`src/rtl/level_hold_transmitter_if.sv`:
```
// Transmit handshake bundle: the source offers a level with tx_valid/tx_bit and
// the transmitter answers with tx_ready.
interface level_hold_transmitter_if;
  logic tx_valid;
  logic tx_bit;
  logic tx_ready;

  modport master (
    output tx_valid,
    output tx_bit,
    input  tx_ready
  );

  modport slave (
    input  tx_valid,
    input  tx_bit,
    output tx_ready
  );
endinterface

```
`src/rtl/level_hold_transmitter.sv`:
```
// Single-wire level transmitter: holds every accepted level on line_out for exactly
// HoldSamples sample_clk cycles, with a one-deep pending slot for gap-free streaming.
module level_hold_transmitter #(
  parameter int unsigned HoldSamples = 24,  // legal range >= 2
  parameter bit          IdleLevel   = 1'b0
) (
  input  logic                     sample_clk,
  input  logic                     reset,
  level_hold_transmitter_if.slave  tx,
  output logic                     line_out,
  output logic                     busy,
  output logic                     hold_done
);

  localparam int unsigned CntW = $clog2(HoldSamples);
  localparam logic [CntW-1:0] CntLoad = CntW'(HoldSamples - 1);

  typedef enum logic {
    StIdle = 1'b0,
    StHold = 1'b1
  } state_e;

  state_e          state_q;
  logic [CntW-1:0] count_q;
  logic            pending_valid_q;
  logic            pending_bit_q;
  logic            accept;
  logic            terminal;

  // Ready stays high at the terminal edge when the slot is empty, enabling bypass.
  assign tx.tx_ready = ~pending_valid_q;
  assign accept      = tx.tx_valid & ~pending_valid_q;
  assign terminal    = (count_q == '0);

  always_ff @(posedge sample_clk or posedge reset) begin
    if (reset) begin
      state_q         <= StIdle;
      count_q         <= '0;
      pending_valid_q <= 1'b0;
      pending_bit_q   <= 1'b0;
      line_out        <= IdleLevel;
      busy            <= 1'b0;
      hold_done       <= 1'b0;
    end else begin
      hold_done <= 1'b0;
      case (state_q)
        StIdle: begin
          if (accept) begin
            line_out <= tx.tx_bit;
            count_q  <= CntLoad;
            busy     <= 1'b1;
            state_q  <= StHold;
          end
        end
        StHold: begin
          if (!terminal) begin
            count_q <= count_q - CntW'(1);
            if (accept) begin
              pending_bit_q   <= tx.tx_bit;
              pending_valid_q <= 1'b1;
            end
          end else begin
            hold_done <= 1'b1;
            if (pending_valid_q) begin
              line_out        <= pending_bit_q;
              pending_valid_q <= 1'b0;
              count_q         <= CntLoad;
            end else if (accept) begin
              line_out <= tx.tx_bit;
              count_q  <= CntLoad;
            end else begin
              // Line keeps its last level; only reset returns it to IdleLevel.
              busy    <= 1'b0;
              state_q <= StIdle;
            end
          end
        end
        default: state_q <= StIdle;
      endcase
    end
  end

endmodule
```
`src/flat_wrapper.sv`:
```
// flat-port wrapper written by rule: the top's interface ports become plain ports
module level_hold_transmitter_flat 
#(
  parameter int unsigned HoldSamples = 24,                     
  parameter bit          IdleLevel   = 1'b0
)
  (sample_clk, reset, line_out, busy, hold_done, tx_tx_valid, tx_tx_bit, tx_tx_ready);
  level_hold_transmitter_if tx_i ();
  input  logic sample_clk;
  input  logic reset;
  output logic line_out;
  output logic busy;
  output logic hold_done;
  input wire logic [$bits(tx_i.tx_valid)-1:0] tx_tx_valid;
  input wire logic [$bits(tx_i.tx_bit)-1:0] tx_tx_bit;
  output wire logic [$bits(tx_i.tx_ready)-1:0] tx_tx_ready;
  assign tx_i.tx_valid = tx_tx_valid;
  assign tx_i.tx_bit = tx_tx_bit;
  assign tx_tx_ready = tx_i.tx_ready;
  level_hold_transmitter #(.HoldSamples(HoldSamples), .IdleLevel(IdleLevel)) u_core (.sample_clk(sample_clk), .reset(reset), .tx(tx_i), .line_out(line_out), .busy(busy), .hold_done(hold_done));
endmodule
```
`config.mk`:
```
export PLATFORM = asap7
export DESIGN_NAME = level_hold_transmitter_flat
export DESIGN_NICKNAME = d
export VERILOG_FILES = /design/src/rtl/level_hold_transmitter_if.sv /design/src/rtl/level_hold_transmitter.sv /design/src/flat_wrapper.sv
export SDC_FILE = /design/constraint.sdc
export NUM_CORES = 1
export LEC_CHECK = 0
export BUFFER_PORTS_ARGS = -buffer_cell BUFx2_ASAP7_75t_R
export CAP_MARGIN = 20
export CORE_MARGIN = 1
export CORE_UTILIZATION = 61
export CORNER = BC
export DETAILED_ROUTE_END_ITERATION = 12
export GPL_TIMING_DRIVEN = 0
export PLACE_DENSITY_LB_ADDON = 0.1
export SLEW_MARGIN = 10
export SYNTH_ARGS = -nofsm -noshare
export SYNTH_HDL_FRONTEND = slang
export SYNTH_SLANG_ARGS = --single-unit
export TNS_END_PERCENT = 100
```
`constraint.sdc`:
```
# times in ps, capacitances in fF
create_clock -name sample_clk -period 440 [get_ports sample_clk]
set_clock_uncertainty 15 [all_clocks]
set_input_delay 44 -clock sample_clk [delete_from_list [all_inputs] [get_ports sample_clk]]
set_output_delay 44 -clock sample_clk [all_outputs]
set_load 0.5 [all_outputs]
```
==> results of run 1 <==
==> state kept, by name, indices dropped and copies added (netlist names) <==
name / cells
u_core.pending_bit_q: 1
u_core.busy: 1
u_core.state_q: 1
u_core.line_out: 1
u_core.count_q: 5
u_core.hold_done: 1
u_core.pending_valid_q: 1
==> cell usage after synthesis (all sizes together), types with 2 or more instances <==
cell / number / share of area (%)
AOI22: 2 / 2.8
AND2: 3 / 3.0
DFFASRHQN: 11 / 40
NAND2: 4 / 3.3
OA21: 3 / 2.9
OR2: 2 / 1.7
AO21: 6 / 5.0
NOR2: 4 / 3.3
INV: 12 / 5.3
BUF: 7 / 7.3
AOI21: 2 / 2.2
AND3: 2 / 1.7
==> routing by layer <==
layer / share of wire (%) / routed length [microns]
M3: 55 / 96
M6: 0 / 0
M2: 34 / 59
M4: 6.9 / 12
M5: 2.3 / 4
M7: 0 / 0
==> power by group <==
| part | switching, W | total [W] | leakage, nW | internal (W) |
|---|---|---|---|---|
| logic | 0.00000389 | 0.00000679 | 5.92 | 0.00000289 |
| clock network | 0.0000131 | 0.0000252 | 0.174 | 0.0000121 |
| registers | 0.000000289 | 0.0000299 | 1.31 | 0.0000296 |
| total | 0.0000173 | 0.0000619 | 7.40 | 0.0000446 |
==> area by class of cell <==
type,count,share of cell area (%)
buffer,7,6.11
multi-input combinational,42,39.4
timing repair buffer,7,4.04
tap,30,6.92
clock buffer,4,2.31
sequential,11,33.0
tie,11,3.81
inverter,12,4.38
==> cells by family (layout without fill, tap and decap cells) <==
group                  count (synthesis)  in the layout  share of synthesized area, %
other                                  1             11                         0.416
and+or+nand+nor                       20             20                          20.9
buffers and inverters                 19             30                          12.6
AOI/OAI and AO/OA                     22             22                          26.5
DFF                                   11             11                          39.6
==> stage by stage <==
step	setup slack (ps)	total power [W]	instance area, sq um	hold WS [ps]
2_1_floorplan	279	0.0000353	11.0	28.6
3_3_place_gp	274	0.0000372	12.3	31.7
3_5_place_dp	272	0.0000373	12.3	32.3
4_1_cts	269	0.0000618	12.6	12.1
5_1_grt	263	0.0000629	12.6	13.2
6_report	266	0.0000619	12.6	12.1
==> layout by cell type, fill, tap and decap left out, types with 2 or more instances in the layout <==
cell and instances:
AND2x2 2, AND3x1 2, AO21x1 6, AOI21x1 2, AOI22x1 2, BUFx2 12
BUFx3 2, BUFx4f 2, BUFx6f 2, DFFASRHQNx1 11, INVx1 11, NAND2x1 4
NOR2x1 4, OA21x2 3, OR2x2 2, TIEHIx1 11
==> how the worst max path moves through the flow <==
stage                                  to  slack, ps  cells after the start
after floorplan           u_core.line_out        279                      5
after global routing      u_core.line_out        263                      5
after detailed placement  u_core.line_out        272                      5
after global placement    u_core.line_out        274                      5
final                     u_core.line_out        266                      5
after CTS                 u_core.line_out        269                      5
==> results.toml, run 1 <==
[grt]
top_usage_layer = "M2"
use_m2_pct = 14.6
use_m3_pct = 13.5
m4_usage_pct = 2.01
grt_usage_pct = 6.76
grt_pass1_vias = 674
grt_max_degree = 12
grt_pass1_wl_microns = 306
grt.overflow.total = 0

[yosys]
yosys_warnings = 1
synthArstFlopShare_pct = 100
synth.distinct_cells = 32
synth_seq_area_share_pct = 39.6
avgSynthCellArea_sq_um = 0.144
ys_ff_latch = 11
synth_area_sq_um = 10.5
ys.flop_type = "DFFASRHQNx1"
synth_cells = 73

[critical_path]
crit_fanout = 10
crit_top_cell = "BUFx4f"
criticalPathCategory = "reg2reg"
critPathTopFamily = "flip-flops"
cp-end-kind = "flop"
path_cells = "BUFx4f > NAND2x1 > BUFx4f > AO21x1 > OA222x2"
cp-startpoint = "u_core.pending_valid_q"
timing.rr.end = "u_core.line_out"
slowest_stage = "DFFASRHQNx1"
reg2reg_slack_ps = 266
path_buf_inv = 2
critPathMaxStageDelay_ps = 45
reg2reg_from = "u_core.pending_valid_q"
cp.required_ps = 442
rr_worst_depth = 5
startpoint_type = "flop"
arrival_ps = 175

[clock_tree]
cts-root-buf = "BUFx2"
cts_tree = "done"
cts_max_level = 1
cts_resized = 0
cts_setup_buffers = 0
cts.sinks = 11
clockBufferDepth = 2
clock_latency_ps = 30
cts_hold_buf = 0
clk_pin_slew_ps = 16
cts_made_buffers = 3

[sta]
relSlewSlack_pct = 78.4
drv_slew = 0
finalHoldViolCount = 0
finalCritPeriodShare_pct = 39.5
tightest_slew_ps = 69.2
max_freq_ghz = 5.76
period_minus_slack_ps = 174
fin_setup_tns_ps = 0
rsz0062_at_grt = "no"
setup_viol = 0

[routing]
via_count = 712
firstDrtPassIters = 4
wl_microns = 173
postRouteAntennaNets = 0
drtIter0Drc = 18
wl_per_cell_microns = 1.40
drc = 0
viasPerCell = 5.74

[die]
die_h_microns = 6.15
pin_count = 8
dieArea_sq_um = 37.9
core_sq_um = 16.6
start_util_pct = 63.3
die_x_microns = 6.15
row_count = 15

[placement]
dp_cells = 120
numPortBuffers = 7
place_congestion = 0.497
hpwlAfterDp_microns = 123

[hold_path]
min_path_type = "in2async"

[final_layout]
n_antenna_cell = 0
fillers = 98
syn_to_final_growth_pct = 20.1
multi_input_area_sq_um = 4.99
final_nets = 99
regArea_sq_um = 4.17
stdcell_count = 124
fin_util_pct = 76.1
layout-drive-gt1-share_pct = 38.3

[power]
p_leak_nw = 7.40
ir_drop_v = 0.00107
power.density_nw_per_um2 = 4890

[job]
cap_violations = 0

[run_status]
status = "completed"
Note: power is estimated with default switching activity, not from simulation.
==> inputs of run 2 (changes only) <==
Settings changed: ABC_AREA from default to 1, CORE_UTILIZATION 61 to 56.
Clock period 440 ps to 170 ps, I/O delays scaled along.
==> run 2 against run 1 <==
Compared with the run above: critical path depth unchanged; setup slack got worse by 260 ps; clock power grew to 2.6 times the previous value; first-iteration DRC count down 72%; via count fell by 9.3%; area after synthesis down 9.0%; clock-buffer cell count unchanged; maximum frequency is 4.9% higher; global-route usage down 0.92 points.
==> results.toml, run 2 <==
[run_status]
status = "completed"

[grt]
top_usage_layer = "M2"
use_m2_pct = 12.3
grt_pass1_wl_microns = 260
grt.overflow.total = 0
use_m3_pct = 11.1
grt_max_degree = 12
grt_usage_pct = 5.84
grt_pass1_vias = 605
m4_usage_pct = 2.48

[hold_path]
holdPathEnd = "u_core.pending_bit_q"
holdCritStartpoint = "tx_tx_bit"
min_path_type = "in2reg"
whs_path_depth = 4

[critical_path]
reg2reg_slack_ps = 4
timing.rr.end = "u_core.line_out"
rr_worst_depth = 5
critPathTopFamily = "flip-flops"
startpoint_type = "flop"
critPathMaxStageDelay_ps = 61
path_buf_inv = 2
arrival_ps = 168
cp-end-kind = "flop"
reg2reg_from = "u_core.state_q"
cp-startpoint = "u_core.state_q"
criticalPathCategory = "reg2reg"
cp.required_ps = 173
path_cells = "INVx1 > BUFx3 > AO21x1 > NAND2x1 > AOI21x1"
slowest_stage = "DFFASRHQNx1"
crit_fanout = 10

[sta]
period_minus_slack_ps = 166
setup_viol = 0
finalCritPeriodShare_pct = 97.4
fin_setup_tns_ps = 0
rsz0062_at_grt = "no"
finalHoldViolCount = 0
setup_slack_ps = 4.44
max_freq_ghz = 6.04
finalHoldWorstSlack_ps = 2.90
tightest_slew_ps = 69.2
drv_slew = 0
relSlewSlack_pct = 78.4

[die]
core_sq_um = 16.6
row_count = 15
die_x_microns = 6.14
dieArea_sq_um = 37.6
start_util_pct = 57.6
pin_count = 8
die_h_microns = 6.14

[power]
p_comb_share_pct = 5.9
ir_drop_v = 0.00319
swShare_pct = 26.6
power.density_nw_per_um2 = 12200
power.switching_w = 0.0000395
p_leak_nw = 7.03
p_int_w = 0.000109
seq_power_share_pct = 50.4
pwr-share-clk_pct = 43.7

[yosys]
synthArstFlopShare_pct = 100
avgSynthCellArea_sq_um = 0.139
synth_top_area_cell = "DFFASRHQNx1"
synth.distinct_cells = 18
synthTopCellsByArea = "DFFASRHQNx1 (44%), OAI21x1 (8.5%), AO21x1 (6.4%)"
yosysMostFrequentCell = "INVx1"
synth_top_area_share_pct = 43.5
synth_area_sq_um = 9.58
yosys-top-cells-count = "INVx1 (13), DFFASRHQNx1 (11), AO21x1 (7), NAND2x1 (7), OAI21x1 (7)"
ys.flop_type = "DFFASRHQNx1"
synth_cells = 69
synth_seq_area_share_pct = 43.5
yosys_warnings = 1
ys_ff_latch = 11

[routing]
wl_per_cell_microns = 1.22
wl_m3_microns = 80
viasPerCell = 5.13
drc = 0
m2_length_microns = 55
drtIter0Drc = 5
via_count = 646
firstDrtPassIters = 2
postRouteAntennaNets = 0
wl_microns = 154
wl_m4_microns = 14

[final_layout]
fin_util_pct = 73.2
final_common_cell = "BUFx2"
regMostFlops = "u_core.count_q"
final_cell_mix = "BUFx2 (15), INVx1 (13), DFFASRHQNx1 (11), TIEHIx1 (11)"
n_antenna_cell = 0
layout-drive-gt1-share_pct = 29.2
syn_to_final_growth_pct = 26.9
final_nets = 101
final_cell_area_sq_um = 12.2
largest_reg_flops = 5

[job]
cap_violations = 0

[placement]
hpwlAfterDp_microns = 116
place_ws_ps = 3.82
numPortBuffers = 7
place_congestion = 0.486
dpl_cell_area_sq_um = 11.4

[clock_tree]
clock_latency_ps = 30
clk_pin_slew_ps = 15
cts-root-buf = "BUFx2"
cts_made_buffers = 3
cts.sinks = 11
cts_max_level = 1
clockBufferDepth = 2
cts_tree = "done"
## run 2: cell count changes after synthesis, sizes merged, moves of 2 or more
cell,previous run,this run
OR2,2,0
NOR2,4,7
OAI21,1,7
AND2,3,1
BUF,7,1
XOR2,0,2
NAND2,4,10
## run 2: area by class of cell
cell class / instances / area [sq um]
inverters: 13 / 0.569
tie cells: 11 / 0.481
fillers: 97 / 4.46
flip-flops and latches: 11 / 4.17
clock buffers: 4 / 0.292
repair buffers: 13 / 0.977
well taps: 30 / 0.875
multi-input cells: 43 / 4.71
plain buffers: 1 / 0.0875
## run 2: kinds of logic (layout without fill, tap and decap cells)
kind of cell / after synthesis / in the layout / share of synthesized area, %
AO/OA/AOI/OAI: 21 / 21 / 23.7
XOR/XNOR: 2 / 2 / 3.35
buffers and inverters: 14 / 31 / 6.85
flip-flops: 11 / 11 / 43.5
other: 1 / 11 / 0.457
AND/OR/NAND/NOR: 20 / 20 / 22.1
## run 2: metrics by stage
step / cells / total power, W
global route: 126 / 0.000153
CTS: 124 / 0.000149
floorplan: 79 / 0.0000807
finish: 126 / 0.000148
global placement: 116 / 0.0000834
detailed placement: 116 / 0.0000835
## run 2: what timing repair did
action | in CTS | in global routing
gates resized for setup | 0 | 0
endpoints found under the hold margin | 14 | 0
hold buffers | 4 | 0
setup buffers | 0 | 2
endpoints found under the setup margin | 0 | 6
## run 2: worst max path at each step
stage                                 end  slack, ps  cells after the start
after CTS                     u_core.busy          1                      5
final                     u_core.line_out          4                      5
after global placement    u_core.line_out          4                      5
after floorplan               u_core.busy         12                      5
after detailed placement      u_core.busy          4                      5
after global routing      u_core.line_out       0.09                      5
## run 2: power by group through the flow
stage               Sequential (W)  Clock [W]  Combinational [W]
floorplan                0.0000768          0         0.00000393
global placement         0.0000768          0         0.00000657
detailed placement       0.0000768          0         0.00000664
CTS                      0.0000748  0.0000656         0.00000861
global route             0.0000747  0.0000695         0.00000920
finish                   0.0000748  0.0000648         0.00000875
## run 2: routing by layer
metal / vias up / share of wire [%]
M1: 259 / -
M2: 350 / 36
M3: 31 / 52
M4: 6 / 9.1
M5: 0 / 2.6
M6: 0 / 0
M7: - / 0
## run 2: tightest hold or removal path, stage by stage
cell	delay, ps
BUFx2	10
BUFx2	14
NAND3x1	12
NAND2x1	7
==> inputs of run 3 (changes only) <==
Clock period 170 ps to 190 ps, I/O delays scaled along.
==> run 3 against run 2 <==
Compared with the run above: critical path depth is the same; setup slack improved by 16 ps; final area shrank 1.4%; maximum frequency is 2.5% lower; register-to-register slack gained 16 ps; largest cell class unchanged; hold slack gained 1.9 ps; combinational power shrank 11%; global-route usage unchanged.
==> results.toml, run 3 (synthesized netlist as in run 2, its figures left out) <==
[run_status]
status = "completed"

[sta]
max_freq_ghz = 5.89
rsz0062_at_grt = "no"
finalHoldViolCount = 0
relSlewSlack_pct = 78.4
drv_slew = 0
period_minus_slack_ps = 170
fin_setup_tns_ps = 0
setup_viol = 0
tightest_slew_ps = 69.1
finalCritPeriodShare_pct = 89.4

[critical_path]
cp-end-kind = "flop"
arrival_ps = 171
cp.required_ps = 191
criticalPathCategory = "reg2reg"
reg2reg_from = "u_core.count_q[0]"
crit_fanout = 5
cp-startpoint = "u_core.count_q[0]"
startpoint_type = "flop"

[clock_tree]
cts.sinks = 11
cts_tree = "done"
cts_setup_buffers = 0
clockBufferDepth = 2
cts_made_buffers = 3
clk_pin_slew_ps = 16
clock_latency_ps = 30
cts_max_level = 1
cts-root-buf = "BUFx2"

[final_layout]
layout-drive-gt1-share_pct = 27.7
n_antenna_cell = 0
regMostFlops = "u_core.count_q"
largest_reg_flops = 5
syn_to_final_growth_pct = 25.1
final_cell_area_sq_um = 12.0
fillers = 98
final_cell_mix = "BUFx2 (15), INVx1 (13), DFFASRHQNx1 (11), TIEHIx1 (11)"
final_common_cell = "BUFx2"
fin_util_pct = 72.1
final_nets = 99

[placement]
hpwlAfterDp_microns = 116
dpl_cell_area_sq_um = 11.4
place_congestion = 0.486
numPortBuffers = 7

[routing]
viasPerCell = 5.16
drc = 0
wl_per_cell_microns = 1.21
postRouteAntennaNets = 0
firstDrtPassIters = 2
via_count = 640
drtIter0Drc = 1
wl_microns = 150

[die]
start_util_pct = 57.6
row_count = 15
pin_count = 8
dieArea_sq_um = 37.6
core_sq_um = 16.6
die_x_microns = 6.14
die_h_microns = 6.14

[grt]
grt_pass1_wl_microns = 260
grt_usage_pct = 5.84
grt_pass1_vias = 605
grt_max_degree = 12
grt.overflow.total = 0

[power]
p_int_w = 0.0000974
seq_power_share_pct = 50.4
swShare_pct = 26.6
p_leak_nw = 6.82
p_comb_share_pct = 5.9
power.switching_w = 0.0000353
ir_drop_v = 0.00262
pwr-share-clk_pct = 43.7
p_total_w = 0.000133
power.density_nw_per_um2 = 11100

[hold_path]
holdCritStartpoint = "tx_tx_bit"
min_path_type = "in2reg"

[job]
cap_violations = 0
-- run 3: changes by cell type in the layout (fill, tap and decap cells not counted), sizes merged --
| cell | previous run | this run |
|---|---|---|
| BUF | 18 | 16 |
-- run 3: power by group through the flow --
stage	clock network (W)	logic, W	registers [W]
floorplan	0	0.00000351	0.0000687
global placement	0	0.00000588	0.0000687
detailed placement	0	0.00000594	0.0000687
CTS	0.0000587	0.00000771	0.0000669
global route	0.0000622	0.00000823	0.0000668
finish	0.0000580	0.00000782	0.0000669
-- run 3: worst max-delay path: stages (launching register included) --
cell,delay [ps]
DFFASRHQNx1,58
NAND2x2,22
NOR2x2,16
NAND2x2,15
NOR2x2,14
AOI22x1,14
-- run 3: final timing paths --
kind                                             end  slack, ps  cells after the start
worst min-delay path            u_core.pending_bit_q          5                      4
worst max-delay path                     u_core.busy         20                      5
worst max register to register           u_core.busy         20                      5
max in group asynchronous       u_core.pending_bit_q        136                      4
min in group asynchronous          u_core.count_q[4]         11                      4
worst min register to register       u_core.line_out         25                      1
-- run 3: cell type report --
type | count | area (sq um) | share of cell area [%]
multi-input cells | 43 | 4.71 | 39.3
flip-flops and latches | 11 | 4.17 | 34.8
well taps | 30 | 0.875 | 7.30
repair buffers | 11 | 0.802 | 6.69
inverters | 13 | 0.569 | 4.74
tie cells | 11 | 0.481 | 4.01
clock buffers | 4 | 0.292 | 2.43
plain buffers | 1 | 0.0875 | 0.730
-- run 3: per-stage QoR --
step           instances  hold slack [ps]  setup slack [ps]
6_report             124             4.77              20.2
5_1_grt              124             3.45              17.1
4_1_cts              124             3.72              21.0
3_5_place_dp         116             19.4              23.8
3_3_place_gp         116             19.2              24.3
2_1_floorplan         79             3.58              31.8
-- run 3: per-layer routing --
layer	share of wire [%]	vias to the layer above	global-route usage (%)	wire length, microns
M7	0	-	0	0
M6	0	0	0	0
M5	2.7	0	3.16	4
M4	9.3	6	2.48	14
M3	51	31	11.1	77
M2	35	348	12.3	53
M1	-	255	-	-
-- run 3: what timing repair did --
action | in CTS | in global routing
gates resized for setup | 0 | 0
hold buffers | 4 | 0
setup endpoints to repair | 0 | 0
hold endpoints to repair | 14 | 0
